--- config.mk ---
export PLATFORM = asap7
export DESIGN_NAME = zbt_frame_arbiter
export DESIGN_NICKNAME = d
export VERILOG_FILES = /design/src/rtl/zbt_frame_arbiter.sv
export SDC_FILE = /design/constraint.sdc
export NUM_CORES = 1
export LEC_CHECK = 0
export BUFFER_PORTS_ARGS = -buffer_cell BUFx3_ASAP7_75t_R
export CAP_MARGIN = 20
export CORE_MARGIN = 2
export CORE_UTILIZATION = 45
export CORNER = TC
export DETAILED_ROUTE_END_ITERATION = 16
export GPL_ROUTABILITY_DRIVEN = 0
export PLACE_DENSITY = 0.79
export RECOVER_POWER = 25
export SLEW_MARGIN = 0
export SYNTH_ARGS = -nofsm -noshare
export SYNTH_HDL_FRONTEND = slang
export SYNTH_SLANG_ARGS = --single-unit
--- constraint.sdc ---
# times in ps, capacitances in fF
create_clock -name clk -period 380 [get_ports clk]
set_input_delay 38 -clock clk [delete_from_list [all_inputs] [get_ports clk]]
set_output_delay 38 -clock clk [all_outputs]
set_load 0.5 [all_outputs]
--- src/rtl/zbt_frame_arbiter.sv ---
// rtl/zbt_frame_arbiter.sv - single-port ZBT arbiter for VGA, camera and transform requesters
module zbt_frame_arbiter #(
    parameter int ADDR_W       = 19,
    parameter int DATA_W       = 36,
    parameter int ZBT_LATENCY  = 2,
    parameter int STARVE_LIMIT = 8
) (
    input  logic              clk,
    input  logic              reset,
    input  logic              cam_enable,
    input  logic              v_req,
    input  logic [ADDR_W-1:0] v_addr,
    output logic              v_gnt,
    output logic              v_rvalid,
    output logic [DATA_W-1:0] v_rdata,
    input  logic              c_req,
    input  logic [ADDR_W-1:0] c_addr,
    input  logic [DATA_W-1:0] c_wdata,
    output logic              c_gnt,
    input  logic              t_req,
    input  logic              t_we,
    input  logic [ADDR_W-1:0] t_addr,
    input  logic [DATA_W-1:0] t_wdata,
    output logic              t_gnt,
    output logic              t_rvalid,
    output logic [DATA_W-1:0] t_rdata,
    output logic              mem_we,
    output logic [ADDR_W-1:0] mem_addr,
    output logic [DATA_W-1:0] mem_wdata,
    input  logic [DATA_W-1:0] mem_rdata
);

    localparam int SW    = $clog2(STARVE_LIMIT + 1);
    localparam int TAG_D = ZBT_LATENCY + 1;

    logic [SW-1:0]    starve_cnt;
    logic [TAG_D-1:0] v_tag;
    logic [TAG_D-1:0] t_tag;
    logic             t_force;
    logic             c_elig;

    always_comb begin
        v_gnt   = 1'b0;
        c_gnt   = 1'b0;
        t_gnt   = 1'b0;
        c_elig  = c_req & cam_enable;
        t_force = t_req && (starve_cnt == SW'(STARVE_LIMIT));
        if (!reset) begin
            if (t_force)     t_gnt = 1'b1;
            else if (v_req)  v_gnt = 1'b1;
            else if (c_elig) c_gnt = 1'b1;
            else if (t_req)  t_gnt = 1'b1;
        end
    end

    always_ff @(posedge clk) begin
        if (reset) begin
            starve_cnt <= '0;
            mem_we     <= 1'b0;
            mem_addr   <= '0;
            mem_wdata  <= '0;
            v_tag      <= '0;
            t_tag      <= '0;
        end else begin
            if (t_gnt || !t_req)
                starve_cnt <= '0;
            else if (starve_cnt != SW'(STARVE_LIMIT))
                starve_cnt <= starve_cnt + 1'b1;

            mem_we <= c_gnt | (t_gnt & t_we);
            // Write data only moves on writes; reads and idle cycles leave the bus parked.
            if (v_gnt) begin
                mem_addr <= v_addr;
            end else if (c_gnt) begin
                mem_addr  <= c_addr;
                mem_wdata <= c_wdata;
            end else if (t_gnt) begin
                mem_addr <= t_addr;
                if (t_we)
                    mem_wdata <= t_wdata;
            end

            v_tag <= {v_tag[TAG_D-2:0], v_gnt};
            t_tag <= {t_tag[TAG_D-2:0], t_gnt & ~t_we};
        end
    end

    assign v_rvalid = v_tag[TAG_D-1];
    assign t_rvalid = t_tag[TAG_D-1];
    assign v_rdata  = mem_rdata;
    assign t_rdata  = mem_rdata;

endmodule

==> impl_metrics.ini, run 1 <==
[routing]
vias_per_cell = 6.98
antenna_left = 0
wl_per_cell_um = 2.27
drtPass1Iterations = 4
drc = 0
drt-initial-drc-count = 165
wl_um = 1640
routed-via-count = 5049

[clocking]
insertion_delay_ps = 63
cts.clk_slew.worst_paths_ps = 25
clkSinkCount = 66
htreeDepth = 3
cts_made_buffers = 9
cts_tree = done
cts_buffer_depth = 2
clockRootBuffer = BUFx4

[sta]
fmax_mhz = 2830
setup_viol = 0
period_share_pct = 93.0
worst_pin_slew_ps = 148
tns_ps = 0
slew_violations = 0
final.min_clock_period_ps = 353
slew_headroom_pct = 53.9
final.setup_skew_ps = 4.47
grt_setup_unrepaired = no
layout_setup_ws_ps = 26.7
hold_violations = 0

[finish]
fin_cells = 723
fin_nets = 806
multi_input_area_sq_um = 29.5
fin_area_sq_um = 74.5
drive_above_1_share_pct = 56.8
layout_commonest_cell = BUFx3
seqCellArea_sq_um = 19.2
final_cell_mix = BUFx3, OA21x2, DFFHQNx1
n_antenna_cell = 0
fillers = 681
areaGrowthSynthToFinish_pct = 23.7

[floorplan]
pin_count = 305
start_util_pct = 46.2
row_count = 42
die-height_um = 15.6
dieArea_sq_um = 242
die_w_um = 15.6
coreArea_sq_um = 130

[logic_synthesis]
syn_nets = 705
ys_ff_latch = 66
ys_seq_area_share_pct = 31.9
syn_avg_cell_area_sq_um = 0.113
ys_types = 21
syn_area_sq_um = 60.2
yosys_warnings = 1
synthCells = 533

[setup_path]
crit_fanout = 32
ff2ff_path_depth = 5
path_class = reg2out
rr_endpoint = mem_wdata[16]$_SDFFE_PP0P_
endpoint_kind = output pin
worstPathRequired_ps = 342
start_kind = flip-flop
crit_arrival_ps = 315
rrSetupSlack_ps = 51
timing.rr.start = starve_cnt[1]$_SDFFE_PP0P_

[flow_run]
maxCapViolations = 0

[place]
hpwl_um = 1250
port_buffers = 196
place_inst = 702
place_ws_ps = 34.7
place_area_sq_um = 71.7

[worst_hold_path]
holdPathEnd = t_tag[0]$_SDFF_PP0_
min_path_type = in2reg
worstHoldStart = t_we
hold_depth = 4

[global_route]
grt-ovfl-total = 0
grt_max_degree = 73
grt_pass1_vias = 4661
grt_pass1_wl_um = 2480
gr-usage-all-layers_pct = 7.89

[power_and_ir_drop]
power_density_nw_per_um2 = 7440
ir_worst_vdd_mv = 2.76
p_leak_nw = 75.2

[outcome]
status = completed
[metrics by stage]
stage / util, % / hold WS, ps / power (mW)
after floorplan: - / 45.6 / 0.324
after global placement: 55.0 / 50.1 / 0.366
after detailed placement: 55.0 / 49.7 / 0.368
after CTS: 57.0 / 6.57 / 0.557
after global routing: 57.1 / 6.72 / 0.570
final: 57.1 / 8.33 / 0.554
[routing by layer]
metal	GRT usage (%)	part of all wire (%)	wire length, um
M6	0.503	0.55	9
M5	3.93	8.1	133
M7	0	0	0
M2	15.6	35	568
M4	6.14	17	282
M3	13.2	40	650
[report_power, final]
group | internal (mW) | leakage [nW] | switching (mW)
combinational | 0.0840 | 57.2 | 0.0453
sequential | 0.221 | 14.8 | 0.00937
clock | 0.114 | 3.26 | 0.0804
total | 0.419 | 75.2 | 0.135
[synth_stat cells (all sizes together)]
| cell type | n | area, sq um |
|---|---|---|
| BUF | 117 | 8.85 |
| OA21 | 108 | 11.0 |
| DFFHQN | 66 | 19.2 |
| INV | 64 | 2.81 |
| AO21 | 56 | 4.90 |
| OAI21 | 37 | 4.32 |
| NAND2 | 21 | 1.84 |
| OA211 | 21 | 2.45 |
| AO32 | 19 | 2.22 |
| NOR2 | 9 | 0.904 |
| AND2 | 5 | 0.437 |
| OR3 | 4 | 0.350 |
| AND3 | 2 | 0.175 |
| AND5 | 1 | 0.292 |
| AOI21 | 1 | 0.117 |
| XNOR2 | 1 | 0.160 |
| XOR2 | 1 | 0.160 |
[timing repair]
action	in CTS	in global routing
gates cloned	1	0
pin swaps	1	1
setup endpoints to repair	1	2
hold buffers	2	0
resized for setup	0	1
hold endpoints to repair	5	0
setup buffers	0	2
[critical path, stage by stage (launching register included)]
cell	delay [ps]
DFFHQNx1	75
AND5x2	72
NOR2x2	28
BUFx6f	30
BUFx3	30
[logic make-up (layout without fill, tap and decap cells)]
kind of cell           Yosys count  count (layout)  synth area share, %
AND/OR/NAND/NOR                 42              43                 6.63
AO/OA/AOI/OAI                  242             242                 41.5
buffers and inverters          181             286                 19.4
flip-flops                      66              66                 31.9
XOR/XNOR                         2               2                0.532
[worst max-delay path by stage]
stage                                           from                         end  slack, ps  depth (start not counted)
after detailed placement  starve_cnt[1]$_SDFFE_PP0P_  mem_wdata[14]$_SDFFE_PP0P_         35                          4
final                     starve_cnt[1]$_SDFFE_PP0P_                       c_gnt         27                          4
after floorplan           starve_cnt[1]$_SDFFE_PP0P_  mem_wdata[23]$_SDFFE_PP0P_        120                          6
after CTS                 starve_cnt[1]$_SDFFE_PP0P_                       v_gnt          3                          4
after global routing      starve_cnt[1]$_SDFFE_PP0P_                       c_gnt         16                          4
after global placement    starve_cnt[1]$_SDFFE_PP0P_   mem_wdata[1]$_SDFFE_PP0P_         45                          4
[cell type report]
cell class	instances	area share, %
multi-input cells	287	39.6
clock buffers	13	2.84
flip-flops and latches	66	25.8
well taps	84	3.29
repair buffers	206	24.4
clock inverters	3	0.352
inverters	64	3.78
[flip-flops by register name (all words and copies together) (netlist names)]
signal	cells
mem_addr	19
mem_wdata	36
mem_we	1
starve_cnt	4
t_tag	3
v_tag	3
Power figures use the tool's default switching activity.
==> inputs of run 2 (changes only) <==
--- a/config.mk
+++ b/config.mk
@@ -8,12 +8,11 @@
 export BUFFER_PORTS_ARGS = -buffer_cell BUFx3_ASAP7_75t_R
 export CAP_MARGIN = 20
 export CORE_MARGIN = 2
-export CORE_UTILIZATION = 45
+export CORE_UTILIZATION = 48
 export CORNER = TC
 export DETAILED_ROUTE_END_ITERATION = 16
 export GPL_ROUTABILITY_DRIVEN = 0
-export PLACE_DENSITY = 0.79
-export RECOVER_POWER = 25
+export PLACE_DENSITY = 0.83
 export SLEW_MARGIN = 0
 export SYNTH_ARGS = -nofsm -noshare
 export SYNTH_HDL_FRONTEND = slang
==> impl_metrics.ini, run 2 (same netlist as run 1, synthesis figures left out) <==
[finish]
fin_nets = 805
areaGrowthSynthToFinish_pct = 22.9
reg.largest.list = mem_wdata x36, mem_addr x19, starve_cnt x4
regMostFlops = mem_wdata
n_antenna_cell = 0
final_cell_mix = BUFx3, OA21x2, DFFHQNx1
largest_reg_flops = 36
fillers = 655
layout_commonest_cell = BUFx3
multi_input_area_sq_um = 29.4
final_util_pct = 61.7
seqCellArea_sq_um = 19.2
fin_cells = 718
drive_above_1_share_pct = 56.9
fin_area_sq_um = 74.1

[power_and_ir_drop]
clkPwrFrac_pct = 33.5
p_sw_share_pct = 25.1
p_total_uw = 540
p_seq_share_pct = 42.6
p_int_uw = 404
power_density_nw_per_um2 = 7290
ir_worst_vdd_mv = 5.01
p_leak_nw = 74.6
comb_power_share_pct = 23.9
p_switching_uw = 135

[setup_path]
endpoint_kind = output pin
start_kind = flip-flop
crit_arrival_ps = 327
worstPathRequired_ps = 342
crit_fanout = 31
path_class = reg2out

[global_route]
gr-usage-m4_pct = 6.74
grt_pass1_vias = 4712
grt_util_m2_pct = 16.0
grt_pass1_wl_um = 2440
grt.busiest_layer = M2
gr-usage-m3_pct = 14.0
grt-ovfl-total = 0
grt_max_degree = 67
gr-usage-all-layers_pct = 8.15

[outcome]
status = completed

[floorplan]
start_util_pct = 50.1
die-height_um = 15.2
row_count = 40
die_w_um = 15.2
coreArea_sq_um = 120
pin_count = 305
dieArea_sq_um = 231

[sta]
grt_setup_unrepaired = no
slew_violations = 0
period_share_pct = 96.1
hold_violations = 0
tns_ps = 0
setup_viol = 0
slew_headroom_pct = 57.4
worst_pin_slew_ps = 136
final.setup_skew_ps = 4.07
final.min_clock_period_ps = 365
fmax_mhz = 2740

[routing]
wl_m2_um = 530
drt-initial-drc-count = 161
routed-via-count = 4960
m3WireLength_um = 652
drc = 0
vias_per_cell = 6.91
antenna_left = 0
drtPass1Iterations = 4
wl_per_cell_um = 2.25
wl_m4_um = 289
wl_um = 1620

[clocking]
clkSinkCount = 66
cts_tree = done
cts_buffer_depth = 2
htreeDepth = 3
cts_made_buffers = 9
cts_setup_buffers = 0
clockRootBuffer = BUFx4
cts.clk_slew.worst_paths_ps = 23
insertion_delay_ps = 62

[place]
place_inst = 700
hpwl_um = 1250
port_buffers = 196
place_area_sq_um = 71.7

[flow_run]
maxCapViolations = 0

[worst_hold_path]
min_path_type = in2reg
## run 2: final cells by class
cell class	instances	area share, %
Clock buffer	13	2.54
Clock inverter	3	0.394
Inverter	64	3.80
Sequential cell	66	26.0
Multi-Input combinational cell	286	39.7
Tap cell	80	3.15
Timing Repair Buffer	206	24.4
## run 2: final timing paths
path | slack (ps) | start | cells after the start | endpoint
worst max-delay path | 15 | starve_cnt[0]$_SDFFE_PP0P_ | 4 | c_gnt
worst min register to register | 49 | v_tag[0]$_SDFF_PP0_ | 1 | v_tag[1]$_SDFF_PP0_
worst max register to register | 58 | starve_cnt[0]$_SDFFE_PP0P_ | 5 | mem_wdata[5]$_SDFFE_PP0P_
worst min-delay path | 13 | t_we | 4 | t_tag[0]$_SDFF_PP0_
## run 2: worst max-delay path: stages, from the launching register on
cell and delay (ps):
DFFHQNx1 72, AND5x2 68, NOR2x2 28, BUFx3 40, BUFx3 36
## run 2: per-stage QoR
stage	worst slack [ps]	hold WS, ps
2_1_floorplan	120	45.6
3_3_place_gp	67.6	49.3
3_5_place_dp	61.0	49.7
4_1_cts	8.72	9.05
5_1_grt	5.69	9.25
6_report	14.8	13.1
## run 2: repair_timing
action | 4_1_cts | 5_1_grt
setup endpoints to repair | 0 | 1
hold buffers | 2 | 0
endpoints found under the hold margin | 5 | 0
resized for setup | 0 | 1
## run 2: layer usage
metal  part of all wire [%]  vias to the layer above
M3                       40                      393
M5                      8.3                       42
M1                        -                     1931
M6                     0.50                        0
M7                        0                        -
M4                       18                      176
M2                       33                     2418
## run 2: power groups by stage
stage,clock network (mW),registers (mW),logic (mW)
after floorplan,0,0.238,0.0866
after global placement,0,0.238,0.127
after detailed placement,0,0.239,0.129
after CTS,0.183,0.230,0.130
after global routing,0.189,0.231,0.135
final,0.181,0.230,0.129
==> inputs of run 3 (changes only) <==
--- a/config.mk
+++ b/config.mk
@@ -8,11 +8,12 @@
 export BUFFER_PORTS_ARGS = -buffer_cell BUFx3_ASAP7_75t_R
 export CAP_MARGIN = 20
 export CORE_MARGIN = 2
-export CORE_UTILIZATION = 48
+export CORE_UTILIZATION = 49
 export CORNER = TC
+export CTS_BUF_LIST = BUFx8_ASAP7_75t_R
 export DETAILED_ROUTE_END_ITERATION = 16
 export GPL_ROUTABILITY_DRIVEN = 0
-export PLACE_DENSITY = 0.83
+export PLACE_DENSITY = 0.85
 export SLEW_MARGIN = 0
 export SYNTH_ARGS = -nofsm -noshare
 export SYNTH_HDL_FRONTEND = slang
==> constraint.sdc (replaced) <==
# times in ps, capacitances in fF
create_clock -name clk -period 380 [get_ports clk]
set_input_delay 76 -clock clk [delete_from_list [all_inputs] [get_ports clk]]
set_output_delay 76 -clock clk [all_outputs]
set_load 0.5 [all_outputs]
==> impl_metrics.ini, run 3 (same netlist as run 1, synthesis figures left out) <==
[sta]
fin_hold_ws_ps = 44.8
grt_setup_unrepaired = no
worst_pin_slew_ps = 149
slew_violations = 0
slew_headroom_pct = 53.3
tns_ps = 0
final.min_clock_period_ps = 321
setup_viol = 0
layout_setup_ws_ps = 58.6
hold_violations = 0
period_share_pct = 84.6
final.setup_skew_ps = 2.62
fmax_mhz = 3110

[global_route]
grt-ovfl-total = 0
grt_pass1_wl_um = 2480
gr-usage-all-layers_pct = 8.37
grt_pass1_vias = 4671
grt_max_degree = 73

[power_and_ir_drop]
power_density_nw_per_um2 = 7230
ir_worst_vdd_mv = 3.83
p_leak_nw = 74.8

[place]
place_ws_ps = 51.9
port_buffers = 196
hpwl_um = 1290

[setup_path]
worstPathCellList = AND5x2 -> NOR2x1 -> NOR2x1 -> BUFx3
crit_fanout = 7
endpoint_kind = output pin
crit_arrival_ps = 245
worstPathRequired_ps = 304
worst-path-buf-inv = 1
cp_top_family = simple AND/OR/NAND/NOR gates
start_kind = flip-flop
crit_path_max_incr_delay_ps = 72
crit_slowest_cell = DFFHQNx1
cpMostUsedCell = NOR2x1
path_class = reg2out

[clocking]
insertion_delay_ps = 52
clkSinkCount = 66
cts.clk_slew.worst_paths_ps = 15
cts_buffer_depth = 2
cts_made_buffers = 9
clockRootBuffer = BUFx8
cts_tree = done
cts_setup_buffers = 0
cts_hold_buf = 0
htreeDepth = 3
post_cts_resized = 0

[routing]
drc = 0
wl_um = 1640
routed-via-count = 4923
vias_per_cell = 6.88
wl_per_cell_um = 2.29
drtPass1Iterations = 3
antenna_left = 0
drt-initial-drc-count = 98

[finish]
layout_commonest_cell = BUFx3
reg.largest.list = mem_wdata x36, mem_addr x19, starve_cnt x4
regMostFlops = mem_wdata
drive_above_1_share_pct = 56.6
final_util_pct = 62.2
areaGrowthSynthToFinish_pct = 22.9
fin_nets = 805
final_cell_mix = BUFx3, OA21x2, DFFHQNx1
fillers = 625
n_antenna_cell = 0
largest_reg_flops = 36

[floorplan]
row_count = 40
pin_count = 305
dieArea_sq_um = 228
coreArea_sq_um = 119
die-height_um = 15.1
die_w_um = 15.1
start_util_pct = 50.6

[outcome]
status = completed

[flow_run]
maxCapViolations = 0

[worst_hold_path]
min_path_type = in2reg
run 3: cell count changes in the layout (fill, tap and decap cells not counted), sizes merged:
cell,change
BUF,-2
run 3: metrics by stage:
step,area (sq um),instances,power [mW]
2_1_floorplan,60.2,533,0.324
3_3_place_gp,71.9,702,0.366
3_5_place_dp,71.9,702,0.368
4_1_cts,74.0,716,0.538
5_1_grt,74.0,716,0.550
6_report,74.0,716,0.535
run 3: final timing paths:
| check | from | end | slack (ps) | depth (start not counted) |
|---|---|---|---|---|
| setup / recovery | starve_cnt[1]$_SDFFE_PP0P_ | t_gnt | 59 | 4 |
| hold / removal | t_we | t_tag[0]$_SDFF_PP0_ | 45 | 3 |
| setup reg to reg | starve_cnt[1]$_SDFFE_PP0P_ | mem_wdata[12]$_SDFFE_PP0P_ | 65 | 5 |
| hold reg to reg | t_tag[0]$_SDFF_PP0_ | t_tag[1]$_SDFF_PP0_ | 50 | 1 |
run 3: layout make-up:
type	instances	area, sq um	area share, %
Sequential cell	66	19.2	26.0
Timing Repair Buffer	206	18.2	24.6
Clock buffer	11	1.92	2.60
Tap cell	80	2.33	3.15
Clock inverter	3	0.190	0.256
Inverter	64	2.81	3.80
Multi-Input combinational cell	286	29.3	39.6
run 3: per-layer routing:
metal  global-route usage, %  part of all wire [%]  wire [um]
M4                      7.10                    18        301
M6                     0.398                  0.37          6
M3                      14.1                    39        646
M2                      16.7                    34        562
M7                         0                     0          0
M5                      3.51                   7.6        125
run 3: where the power goes:
group | total, mW | leakage [nW] | internal, mW | switching (mW)
clock | 0.174 | 2.81 | 0.100 | 0.0738
combinational | 0.129 | 57.2 | 0.0840 | 0.0449
sequential | 0.233 | 14.8 | 0.223 | 0.00944
run 3: worst reg2reg max path, delay by kind of cell, from the launching register on:
family,cells,stage delay [ps]
AOI/OAI and AO/OA,3,122
buffers and inverters,1,47
DFF,1,72
and+or+nand+nor,1,61
